--- config.mk ---
export PLATFORM = asap7
export DESIGN_NAME = mem_port_arbiter
export DESIGN_NICKNAME = d
export VERILOG_FILES = /design/src/rtl/mem_port_arbiter_pkg.sv /design/src/rtl/mem_port_arbiter_timer.sv /design/src/rtl/mem_port_arbiter.sv
export SDC_FILE = /design/constraint.sdc
export NUM_CORES = 1
export LEC_CHECK = 0
export BUFFER_PORTS_ARGS = -buffer_cell BUFx2_ASAP7_75t_R
export CORE_AREA = 1 1 11.8 12
export CORNER = WC
export CTS_BUF_LIST = BUFx8_ASAP7_75t_R
export DETAILED_ROUTE_END_ITERATION = 12
export DIE_AREA = 0 0 12.8 13
export PLACE_DENSITY = 0.83
export SYNTH_ARGS = -nofsm -noshare
export SYNTH_HDL_FRONTEND = slang
export SYNTH_SLANG_ARGS = --single-unit
--- constraint.sdc ---
# times in ps, capacitances in fF
create_clock -name clk -period 1040 [get_ports clk]
set_clock_uncertainty 10 [all_clocks]
set_input_delay 104 -clock clk [delete_from_list [all_inputs] [get_ports clk]]
set_output_delay 104 -clock clk [all_outputs]
set_load 2 [all_outputs]
--- src/rtl/mem_port_arbiter_pkg.sv ---
// ============================================================================
// Module      : mem_port_arbiter_pkg
// Description : Shared types and helpers for the unified I/D memory port
//               arbiter (state/owner encodings, memory request bundle).
// Revision    : 1.0 - initial release
// ============================================================================
`default_nettype none

package mem_port_arbiter_pkg;

    // Sequencer state: IDLE = no access in flight, WAIT = access in flight.
    typedef enum logic {
        IDLE = 1'b0,
        WAIT = 1'b1
    } Arb_State_Case;

    // Which requester owns the access currently in flight.
    typedef enum logic {
        OWNER_IF = 1'b0,
        OWNER_DM = 1'b1
    } Arb_Owner_Case;

    // Everything the memory macro needs for one access besides the strobe.
    typedef struct packed {
        logic        we;
        logic [31:0] addr;
        logic [31:0] wdata;
        logic [3:0]  be;
    } Mem_Req_Bundle;

    localparam logic [3:0] c_BE_FULL = 4'hF;

    // Fetches are always full-word reads with no write data.
    function automatic Mem_Req_Bundle f_if_bundle(input logic [31:0] addr);
        Mem_Req_Bundle b;
        b.we    = 1'b0;
        b.addr  = addr;
        b.wdata = 32'h0;
        b.be    = c_BE_FULL;
        return b;
    endfunction

endpackage

`default_nettype wire

--- src/rtl/mem_port_arbiter_timer.sv ---
// ============================================================================
// Module      : arb_latency_timer
// Description : Tracks the single outstanding memory access. A start pulse
//               loads MEM_LAT-1 and the count runs down to the response
//               cycle, where done is raised. A start in the done cycle
//               reloads immediately (back-to-back issue).
// Revision    : 1.0 - initial release
// ============================================================================
`default_nettype none

module arb_latency_timer
    import mem_port_arbiter_pkg::*;
#(
    parameter int MEM_LAT = 2
) (
    input  logic clk,
    input  logic rst,
    input  logic i_start,
    output logic o_busy,
    output logic o_done
);

    localparam logic [3:0] c_LOAD = 4'(MEM_LAT - 1);

    Arb_State_Case r_state;
    logic [3:0]    r_lat_cnt;

    // Sequencer: load on issue, count down while waiting, return to IDLE
    // after the response cycle unless a new access is issued in it.
    always_ff @(posedge clk) begin
        if (rst) begin
            r_state   <= IDLE;
            r_lat_cnt <= 4'd0;
        end else if (i_start) begin
            r_state   <= WAIT;
            r_lat_cnt <= c_LOAD;
        end else if (r_state == WAIT) begin
            if (r_lat_cnt == 4'd0) begin
                r_state <= IDLE;
            end else begin
                r_lat_cnt <= r_lat_cnt - 4'd1;
            end
        end
    end

    assign o_busy = (r_state == WAIT);
    assign o_done = (r_state == WAIT) && (r_lat_cnt == 4'd0);

endmodule

`default_nettype wire

--- src/rtl/mem_port_arbiter.sv ---
// ============================================================================
// Module      : mem_port_arbiter
// Description : Arbitrates a single-ported unified memory between the fetch
//               stage (IF, read-only) and the memory stage (DM, load/store).
//               One fixed-latency access outstanding at a time; DM has
//               priority unless IF has been starved for STARVE_MAX grants.
//               Optional macro ARB_PERF_CNT_EN enables grant/stall counters;
//               without it the perf ports are tied to zero.
// Revision    : 1.0 - initial release
// ============================================================================
`default_nettype none

module mem_port_arbiter
    import mem_port_arbiter_pkg::*;
#(
    parameter int MEM_LAT    = 2,
    parameter int STARVE_MAX = 4
) (
    input  logic        clk,
    input  logic        reset,
    input  logic        if_req,
    input  logic [31:0] if_addr,
    output logic        if_gnt,
    output logic        if_rvalid,
    output logic [31:0] if_rdata,
    input  logic        dm_req,
    input  logic        dm_we,
    input  logic [31:0] dm_addr,
    input  logic [31:0] dm_wdata,
    input  logic [3:0]  dm_be,
    output logic        dm_gnt,
    output logic        dm_rvalid,
    output logic [31:0] dm_rdata,
    output logic        mem_req,
    output logic        mem_we,
    output logic [31:0] mem_addr,
    output logic [31:0] mem_wdata,
    output logic [3:0]  mem_be,
    input  logic [31:0] mem_rdata,
    output logic        stall_if,
    output logic        stall_dm,
    output logic [31:0] perf_if_grants,
    output logic [31:0] perf_dm_grants,
    output logic [31:0] perf_stall_cycles
);

    // Starvation counter must be able to hold STARVE_MAX; never below 3 bits.
    localparam int c_SW = ($clog2(STARVE_MAX + 1) > 3) ? $clog2(STARVE_MAX + 1) : 3;
    localparam logic [c_SW-1:0] c_STARVE_MAX = c_SW'(STARVE_MAX);

    logic            w_busy;
    logic            w_done;
    logic            w_free;
    logic            w_arb_en;
    logic            w_if_starved;
    logic            w_dm_win;
    logic            w_if_win;
    logic            w_resp;
    Mem_Req_Bundle   w_mem;

    Arb_Owner_Case   r_owner;
    logic            r_store;
    logic [c_SW-1:0] r_starve_cnt;

    arb_latency_timer #(
        .MEM_LAT (MEM_LAT)
    ) u_timer (
        .clk     (clk),
        .rst     (reset),
        .i_start (w_dm_win | w_if_win),
        .o_busy  (w_busy),
        .o_done  (w_done)
    );

    // Arbitration is only open when no access is in flight or the in-flight
    // one is in its response cycle; everything is suppressed during reset.
    assign w_free       = ~w_busy | w_done;
    assign w_arb_en     = w_free & ~reset;
    assign w_if_starved = if_req & (r_starve_cnt >= c_STARVE_MAX);
    assign w_dm_win     = w_arb_en & dm_req & ~w_if_starved;
    assign w_if_win     = w_arb_en & if_req & ~w_dm_win;

    assign if_gnt   = w_if_win;
    assign dm_gnt   = w_dm_win;
    assign stall_if = if_req & ~w_if_win & ~reset;
    assign stall_dm = dm_req & ~w_dm_win & ~reset;

    // Memory request mux: winner's fields in the grant cycle, zero otherwise.
    always_comb begin
        w_mem = '0;
        if (w_dm_win) begin
            w_mem.we    = dm_we;
            w_mem.addr  = dm_addr;
            w_mem.wdata = dm_wdata;
            w_mem.be    = dm_be;
        end else if (w_if_win) begin
            w_mem = f_if_bundle(if_addr);
        end
    end

    assign mem_req   = w_dm_win | w_if_win;
    assign mem_we    = w_mem.we;
    assign mem_addr  = w_mem.addr;
    assign mem_wdata = w_mem.wdata;
    assign mem_be    = w_mem.be;

    // Remember who owns the in-flight access and whether it is a store.
    always_ff @(posedge clk) begin
        if (reset) begin
            r_owner <= OWNER_IF;
            r_store <= 1'b0;
        end else if (w_dm_win) begin
            r_owner <= OWNER_DM;
            r_store <= dm_we;
        end else if (w_if_win) begin
            r_owner <= OWNER_IF;
            r_store <= 1'b0;
        end
    end

    // Count DM grants that passed over a waiting fetch; any IF grant clears.
    always_ff @(posedge clk) begin
        if (reset) begin
            r_starve_cnt <= '0;
        end else if (w_if_win) begin
            r_starve_cnt <= '0;
        end else if (w_dm_win && if_req && (r_starve_cnt < c_STARVE_MAX)) begin
            r_starve_cnt <= r_starve_cnt + 1'b1;
        end
    end

    // Response routing: data only reaches the owner, and only in its cycle.
    assign w_resp    = w_done & ~reset;
    assign if_rvalid = w_resp & (r_owner == OWNER_IF);
    assign dm_rvalid = w_resp & (r_owner == OWNER_DM);
    assign if_rdata  = if_rvalid ? mem_rdata : 32'h0;
    assign dm_rdata  = (dm_rvalid && !r_store) ? mem_rdata : 32'h0;

`ifdef ARB_PERF_CNT_EN
    logic [31:0] r_perf_if;
    logic [31:0] r_perf_dm;
    logic [31:0] r_perf_stall;

    // Free-running wrap-around grant and stall-cycle counters.
    always_ff @(posedge clk) begin
        if (reset) begin
            r_perf_if    <= 32'h0;
            r_perf_dm    <= 32'h0;
            r_perf_stall <= 32'h0;
        end else begin
            if (w_if_win)             r_perf_if    <= r_perf_if + 32'd1;
            if (w_dm_win)             r_perf_dm    <= r_perf_dm + 32'd1;
            if (stall_if || stall_dm) r_perf_stall <= r_perf_stall + 32'd1;
        end
    end

    assign perf_if_grants    = reset ? 32'h0 : r_perf_if;
    assign perf_dm_grants    = reset ? 32'h0 : r_perf_dm;
    assign perf_stall_cycles = reset ? 32'h0 : r_perf_stall;
`else
    assign perf_if_grants    = 32'h0;
    assign perf_dm_grants    = 32'h0;
    assign perf_stall_cycles = 32'h0;
`endif

endmodule

`default_nettype wire

==> metrics.txt, run 1 <==
status=finished clean; DRC=0; WP data required=926 ps; M4 wire length=240 um; CTS Buffer Depth=2; vias per cell=5.82; Max Freq=1340 MHz; First-pass DRT Iterations=4; FFs w/ async S/R, synth=0%; Top Usage Layer GRT=M2; WL/cell=1.81 um; fin crit share=71.7%; M3 WL post-DR=438 um; max_cap viols=0; Compound-Gate Fraction of Synth Area=17.8%; startpoint types=primary input; Synth cell types=24; Yosys top cell area share=34.4%; Logic pwr share=60.3%; top_reg_cell synth=DFFHQNx1; M3 Track Usage GR=12.6%; register area share after synthesis=8.98%; Seq cells post-synth=10; internal power=30.7 uW; PortBufs=276; Antenna Nets Post-Route=0; # rows=40; Reg clk slew, reported paths=16 ps; synth top area cells=BUFx2, AND3x1, AO32x1; Arr. time, crit path=632 ps; pin count of the biggest net entering global routing=40; min cycle time layout=746 ps; Initial Util=28.0%; # diodes=0; top-count cell post-synth=BUFx2; Max IR drop VDD=0.511 mV; setup TNS=0 ps; worst skew pair latency=60 ps; post-synthesis xor/xnor area fraction=0%; hold_buf cts=0; die area=166 um2; static leakage=679 nW; largest family of logic cells by synthesized area=buffers and inverters; clk root buf=BUFx8; Slew Viols, Final=0; vias post-DR=3808; Fin Hold WS=59.7 ps; gp weighted congestion=0.582; area grow syn2layout=47.4%; H-tree depth=1; Clk network pwr share=20.8%; Avg Inst Size Synth=0.0912 um2; CP max FO=39; top cells by count, synth=BUFx2, AND3x1, AND2x2; PwrDens=1070 mW/mm2; Switch Pwr=20.0 uW; Cells after Synth=356; global route overflow=0; CTS tree=done; WL M2=367 um; GR Util M4=5.91%; Die Width=12.8 um; post-synthesis adder-cell area fraction=0%; vias in the first global route=3654; CP Capture Type=output pin; worst relative slew slack=32.9%; Simple-Gate Fraction of Synth Area=34.6%; Core Area=116 um2; Worst Hold Class=in -> reg; final setup fails=0; post-CTS setup buffer count=0; filler cell count=588; cell taking the most area after synthesis=BUFx2; initial DRC count=65; global-route wire length before repair=1.69 mm; Num CTS Buffers=3; M2 GRT Util=15.2%; switching share of total power=38.9%; CTS Sinks=10; utilization after layout=41.2%; Ys Warns=1; final-report hold violation count=0; RSZ-0062 raised after global routing=no; WL final=1.18 mm; DPL Wire Length=1.04 mm; synthesized area=32.5 um2; Worst-Margin Slew=215 ps; cts repair resizes=0; all-layer global routing usage=7.61%; share of layout cells above drive strength 1=57.5%; I/O pins=373; DIE HEIGHT=13 um; crit path kind=in -> out; Setup WS post-layout=294 ps; post-place setup slack=302 ps; sequential power share=18.9%; Final #Nets=713
-- critical path, cell delays in order --
cell and delay, ps:
BUFx2 33, INVx2 71, OA211x2 157, NAND2x2 59
INVx2 80, AO32x1 75, BUFx2 36
-- through the flow --
step / cells / instance area [um2] / power (mW)
detailed placement: 651 / 47.3 / 0.0406
CTS: 654 / 47.8 / 0.0513
finish: 654 / 47.8 / 0.0513
floorplan: 451 / 36.6 / 0.0349
global route: 654 / 47.8 / 0.0533
global placement: 651 / 47.3 / 0.0405
-- flip-flops by register name, summed over array words and instances, names as in the netlist --
signal,flops
u_timer.o_busy,1
r_store,1
r_owner,1
u_timer.r_lat_cnt,4
r_starve_cnt,3
-- placed cells by master, fill, tap and decap left out --
cell type,Yosys,routed
AND3x1,71,71
AND4x1,3,3
AOI21x1,1,1
AO32x1,32,32
OAI21x1,2,2
AND5x1,2,2
AO31x2,1,1
DFFHQNx1,10,10
INVx2,2,2
INVx1,9,9
TIELOx1,1,96
BUFx2,153,279
AO21x1,8,8
NAND2x1,3,3
NAND2x2,1,1
AOI211x1,1,1
OR2x2,2,2
BUFx8,0,3
NOR2x1,4,4
NAND3x1,2,2
AND2x2,37,37
OA211x2,5,5
-- cell type report --
class                   instances  area (um2)  share of cell area (%)
clock buffers                   3       0.525                    1.10
inverters                      11       0.510                    1.07
multi-input cells             175        17.0                    35.6
flip-flops and latches         10        2.92                    6.10
well taps                      80        2.33                    4.88
tie cells                      96        4.20                    8.78
repair buffers                279        20.3                    42.5
-- power groups by stage --
stage / clock network (mW) / registers [mW] / logic, mW
after floorplan: 0 / 0.00989 / 0.0250
after global placement: 0 / 0.00993 / 0.0306
after detailed placement: 0 / 0.00993 / 0.0307
after CTS: 0.0109 / 0.00970 / 0.0307
after global routing: 0.0112 / 0.00972 / 0.0324
final: 0.0107 / 0.00969 / 0.0309
-- metal layers --
| layer | share of wire (%) | up-vias |
|---|---|---|
| M2 | 31 | 1702 |
| M1 | - | 1443 |
| M3 | 37 | 474 |
| M7 | 0 | - |
| M5 | 12 | 0 |
| M4 | 20 | 189 |
| M6 | 0 | 0 |
-- cell families (layout without fill, tap and decap cells) --
| kind of cell | count (synthesis) | count (layout) |
|---|---|---|
| buf+inv | 170 | 293 |
| simple gates | 125 | 125 |
| compound gates | 50 | 50 |
| flops | 10 | 10 |
| other cells | 1 | 96 |
-- worst paths after layout --
path,startpoint,end,slack [ps],cells past startpoint
max,reset,mem_addr[31],294,7
min,reset,u_timer.o_busy,60,2
max reg2reg,u_timer.r_lat_cnt[2],r_owner,537,5
min reg2reg,r_store,r_store,92,2
Power figures use the tool's default switching activity.
==> run 2: changes to the inputs <==
--- a/config.mk
+++ b/config.mk
@@ -5,13 +5,14 @@
 export SDC_FILE = /design/constraint.sdc
 export NUM_CORES = 1
 export LEC_CHECK = 0
+export ABC_AREA = 1
 export BUFFER_PORTS_ARGS = -buffer_cell BUFx2_ASAP7_75t_R
-export CORE_AREA = 1 1 11.8 12
+export CORE_AREA = 1 1 11.9 12.1
 export CORNER = WC
 export CTS_BUF_LIST = BUFx8_ASAP7_75t_R
 export DETAILED_ROUTE_END_ITERATION = 12
-export DIE_AREA = 0 0 12.8 13
-export PLACE_DENSITY = 0.83
+export DIE_AREA = 0 0 12.9 13.1
+export PLACE_DENSITY = 0.86
 export SYNTH_ARGS = -nofsm -noshare
 export SYNTH_HDL_FRONTEND = slang
 export SYNTH_SLANG_ARGS = --single-unit
==> constraint.sdc (replaced) <==
# times in ps, capacitances in fF
create_clock -name clk -period 670 [get_ports clk]
set_clock_uncertainty 10 [all_clocks]
set_input_delay 67 -clock clk [delete_from_list [all_inputs] [get_ports clk]]
set_output_delay 67 -clock clk [all_outputs]
set_load 2 [all_outputs]
==> run 2 against run 1 <==
  * Setup slack got worse by 210 ps
  * Combinational power is 72% higher
  * Power increased by 67%
  * Area after synthesis is 1.5% higher
  * Die area increased by 1.6%
==> metrics.txt, run 2 <==
crit path kind=reg -> out; Core Area=117 um2; top_reg_cell synth=DFFHQNx1; CTS tree=done; Seq cells post-synth=10; WP data required=593 ps; worst r2r src=u_timer.r_lat_cnt[0]; fin crit share=87.9%; end of the worst hold path=u_timer.o_busy; post-synthesis xor/xnor area fraction=1.95%; CTS Buffer Depth=2; most common cell after layout, fill and taps aside=BUFx2; utilization after layout=43.4%; multi-input logic area=19.7 um2; # diodes=0; Worst Hold Class=in -> reg; Cells after Synth=326; WL/cell=1.95 um; vias in the first global route=3799; Antenna Nets Post-Route=0; static leakage=718 nW; final setup fails=0; worst relative slew slack=42.8%; filler cell count=586; register area share after synthesis=8.85%; Compound-Gate Fraction of Synth Area=20.1%; status=finished clean; Hold Path Origin=reset; worst skew pair latency=59 ps; Die Width=12.9 um; global-route wire length before repair=1.84 mm; all-layer global routing usage=8.21%; H-tree depth=1; post-synthesis adder-cell area fraction=0%; CTS Sinks=10; most flop-heavy register=u_timer.r_lat_cnt; global route overflow=0; largest family of logic cells by synthesized area=simple AND/OR/NAND/NOR gates; pin count of the biggest net entering global routing=41; R2R setup slack=229 ps; Yosys top cell area share=25.4%; startpoint types=flop; Worst-Margin Slew=183 ps; synth top area cells=BUFx2, AO22x2, AND5x1; Final #Nets=721; I/O pins=373; Num CTS Buffers=3; area grow syn2layout=54.5%; min cycle time layout=589 ps; Avg Inst Size Synth=0.101 um2; CP max FO=37; Arr. time, crit path=512 ps; Max IR drop VDD=0.724 mV; Ys Warns=1; Reg-to-Reg End=u_timer.r_lat_cnt[2]; vias per cell=5.95; Reg area=2.92 um2; hold_buf cts=0; Largest regs=u_timer.r_lat_cnt (4), r_starve_cnt (3); top cells by count, synth=BUFx2, AND2x2, AND3x1; post-CTS setup buffer count=0; vias post-DR=3938; # rows=40; DRC=0; cell taking the most area after synthesis=BUFx2; cts repair resizes=0; DPL Wire Length=1.13 mm; Total Power=85.5 uW; synthesized area=33.0 um2; max_cap viols=0; RSZ-0062 raised after global routing=no; Reg clk slew, reported paths=16 ps; initial DRC count=45; PwrDens=1680 mW/mm2; DIE HEIGHT=13.1 um; Max Freq=1700 MHz; CP Capture Type=output pin; Slew Viols, Final=0; Synth cell types=29; share of layout cells above drive strength 1=63.4%; Largest register FFs=4; First-pass DRT Iterations=4; top-count cell post-synth=BUFx2; reg2reg path depth=6; Hold Crit Depth=2; setup TNS=0 ps; die area=169 um2; most frequent cells in the layout=BUFx2, TIELOx1, AND2x2, AND3x1; clk root buf=BUFx8; final-report hold violation count=0; WL final=1.29 mm; Simple-Gate Fraction of Synth Area=37.7%; PortBufs=276; Initial Util=28.1%; gp weighted congestion=0.582; FFs w/ async S/R, synth=0%
## run 2: cell types whose count changed after synthesis, moves of 3 or more
cell / before / now
AND3x1: 71 / 33
BUFx2: 153 / 115
AO22x2: 0 / 32
AO32x1: 32 / 0
AND5x1: 2 / 32
OA211x2: 5 / 0
AOI21x1: 1 / 5
BUFx6f: 2 / 6
NAND2x2: 1 / 5
AND2x2: 37 / 34
NOR2x1: 4 / 7
## run 2: stage by stage
stage	hold slack (ps)	setup slack (ps)	area, um2	cells
floorplan	66.1	266	37.1	421
global placement	65.4	158	50.4	659
detailed placement	66.2	151	50.4	659
CTS	31.6	85.8	50.9	662
global route	32.7	63.0	50.9	662
finish	31.4	81.3	50.9	662
## run 2: report_power, final
part           internal (mW)  switching (mW)
Combinational         0.0233          0.0292
Clock                 0.0118         0.00461
Sequential            0.0150        0.000817
Total                 0.0501          0.0346
## run 2: worst max-delay path, stage by stage (launching register included)
cell and delay (ps):
DFFHQNx1 102, NAND2x2 45, OAI21x1 32, BUFx2 82, AND2x4 80, AO22x2 59, BUFx2 35
## run 2: area by class of cell
class | instances | area share (%)
Inverter | 11 | 1.06
Timing Repair Buffer | 284 | 40.7
Sequential cell | 10 | 5.73
Clock buffer | 3 | 1.03
Multi-Input combinational cell | 178 | 38.7
Tie cell | 96 | 8.25
Tap cell | 80 | 4.58
## run 2: how the worst max path moves through the flow
stage / from / to / cells past startpoint
floorplan: u_timer.r_lat_cnt[0] / mem_addr[10] / 6
global placement: u_timer.r_lat_cnt[2] / mem_be[3] / 6
detailed placement: u_timer.r_lat_cnt[0] / mem_addr[17] / 6
CTS: u_timer.r_lat_cnt[0] / mem_addr[17] / 6
global route: u_timer.r_lat_cnt[0] / mem_addr[2] / 6
finish: u_timer.r_lat_cnt[0] / mem_addr[10] / 6
## run 2: metal layers
metal,track usage (%),wire length (um),vias to the layer above
M5,4.40,166,0
M2,17.2,389,1780
M4,6.54,268,202
M1,-,-,1476
M3,13.0,469,480
M6,0,0,0
M7,0,0,-
## run 2: kinds of logic after synthesis
group                     count (synthesis)
DFF                                      10
xor gates and xnor gates                  4
buffers and inverters                   137
and+or+nand+nor                         124
AOI/OAI and AO/OA                        50
other                                     1
==> run 3: changes to the inputs <==
--- a/config.mk
+++ b/config.mk
@@ -5,14 +5,13 @@
 export SDC_FILE = /design/constraint.sdc
 export NUM_CORES = 1
 export LEC_CHECK = 0
-export ABC_AREA = 1
 export BUFFER_PORTS_ARGS = -buffer_cell BUFx2_ASAP7_75t_R
 export CORE_AREA = 1 1 11.9 12.1
 export CORNER = WC
 export CTS_BUF_LIST = BUFx8_ASAP7_75t_R
 export DETAILED_ROUTE_END_ITERATION = 12
 export DIE_AREA = 0 0 12.9 13.1
-export PLACE_DENSITY = 0.86
+export PLACE_DENSITY = 0.75
 export SYNTH_ARGS = -nofsm -noshare
 export SYNTH_HDL_FRONTEND = slang
 export SYNTH_SLANG_ARGS = --single-unit
==> run 3 against run 2 <==
  * Worst hold slack worse by 5.9 ps
  * Clock power hardly changed
  * Clock-buffer cell count stayed put
  * Non-clock buffer count is 2 lower
  * Maximum frequency is 0.90% higher
  * Critical endpoint is now stall_if
  * Die area stayed put
  * Via count is 0.91% lower
  * Sequential power is 5% lower
  * Sequential share of layout area is 0.34 points higher
==> metrics.txt, run 3 (synthesized netlist as in run 1, its figures left out) <==
Num CTS Buffers=3; # rows=40; WP data required=593 ps; initial DRC count=28; WL final=1.27 mm; I/O pins=373; vias per cell=5.94; DPL Wire Length=1.13 mm; CP Capture Type=output pin; crit path kind=reg -> out; status=finished clean; Worst Setup SP=u_timer.r_lat_cnt[2]; crit-path cells=AND4x1 > OA211x2 > NOR2x1 > AND2x2 > BUFx2; CP max FO=35; Antenna Nets Post-Route=0; Slew Viols, Final=0; static leakage=682 nW; DRC=0; Core Area=117 um2; hold_buf cts=0; worst r2r src=u_timer.r_lat_cnt[2]; Final #Nets=716; clk root buf=BUFx8; cts repair resizes=0; Arr. time, crit path=506 ps; Reg clk slew, reported paths=16 ps; DIE HEIGHT=13.1 um; Crit path buffers/inverters=1; fin cells=657; max_cap viols=0; area grow syn2layout=48.1%; worst skew pair latency=59 ps; critical path's largest stage delay=106 ps; placed inst area=47.5 um2; multi-input logic area=17.0 um2; Worst-Margin Slew=196 ps; Die Width=12.9 um; CP max-delay cell=OA211x2; First-pass DRT Iterations=4; R2R setup slack=208 ps; RSZ-0062 raised after global routing=no; H-tree depth=1; PortBufs=276; global-route wire length before repair=1.80 mm; setup TNS=0 ps; M4 wire length=266 um; vias post-DR=3902; WL M2=368 um; Design Area, Final=48.1 um2; CTS Buffer Depth=2; Largest register FFs=4; gp weighted congestion=0.595; WP depth=5; vias in the first global route=3754; die area=169 um2; Top Family by Delay on Critical Path=simple AND/OR/NAND/NOR gates; Max IR drop VDD=0.788 mV; global route overflow=0; min cycle time layout=583 ps; Max Freq=1710 MHz; pin count of the biggest net entering global routing=40; worst relative slew slack=38.6%; Worst Hold Class=in -> reg; filler cell count=578; # placed instances=654; Initial Util=27.7%; CTS Sinks=10; post-CTS setup buffer count=0; Worst Setup EP=stall_if; M3 WL post-DR=500 um; share of layout cells above drive strength 1=57.7%; Largest regs=u_timer.r_lat_cnt (4), r_starve_cnt (3); final-report hold violation count=0; PwrDens=1670 mW/mm2; final setup fails=0; most common cell after layout, fill and taps aside=BUFx2; most frequent cells in the layout=BUFx2, TIELOx1, AND3x1, AND2x2, AO32x1; startpoint types=flop; WL/cell=1.93 um; Reg area=2.92 um2; CTS tree=done; # diodes=0; fin crit share=87.1%; Total Power=80.0 uW; reg2reg path depth=4; all-layer global routing usage=7.98%; most flop-heavy register=u_timer.r_lat_cnt; Reg-to-Reg End=u_timer.r_lat_cnt[1]
-- run 3: cell count changes in the layout (fill, tap and decap cells not counted), sizes merged, moves of 4 or more --
cell,delta
AOI21,-4
AND5,-30
NAND2,-6
AO32,+32
AO22,-32
OA211,+5
AND3,+38
NOR2,-5
-- run 3: metal layers --
metal | GRT usage [%] | share of wire, % | vias to the layer above
M4 | 6.61 | 21 | 177
M6 | 0 | 0 | 0
M3 | 14.0 | 39 | 468
M7 | 0 | 0 | -
M1 | - | - | 1449
M2 | 15.3 | 29 | 1808
M5 | 3.90 | 11 | 0
-- run 3: cell type report --
| cell class | instances | area share, % |
|---|---|---|
| timing repair buffer | 282 | 42.8 |
| multi-input combinational | 175 | 35.4 |
| tie | 96 | 8.74 |
| sequential | 10 | 6.07 |
| tap | 80 | 4.85 |
| clock buffer | 3 | 1.09 |
| inverter | 11 | 1.06 |
-- run 3: stage by stage --
stage | utilization (%) | setup slack, ps | hold WS [ps]
global route | 41.0 | 66.1 | 26.1
detailed placement | 40.5 | 153 | 89.3
CTS | 41.0 | 78.4 | 24.3
global placement | 40.5 | 168 | 87.8
finish | 41.0 | 86.6 | 25.5
floorplan | - | 225 | 48.3
-- run 3: worst min path at each step --
| stage | end | start | cells after the start |
|---|---|---|---|
| 6_report | u_timer.o_busy | reset | 2 |
| 5_1_grt | u_timer.o_busy | reset | 2 |
| 4_1_cts | u_timer.o_busy | reset | 2 |
| 3_5_place_dp | u_timer.o_busy | reset | 2 |
| 3_3_place_gp | u_timer.o_busy | reset | 2 |
| 2_1_floorplan | u_timer.o_busy | reset | 1 |
-- run 3: worst reg2reg max path: stages (launching register included) --
cell,delay [ps]
DFFHQNx1,104
AND4x1,61
OA211x2,106
NOR2x1,89
OA211x2,85
-- run 3: power breakdown --
part | internal [mW] | total (mW) | switching [mW]
sequential | 0.0146 | 0.0151 | 0.000448
combinational | 0.0213 | 0.0482 | 0.0263
clock | 0.0118 | 0.0167 | 0.00485
total | 0.0478 | 0.0800 | 0.0316
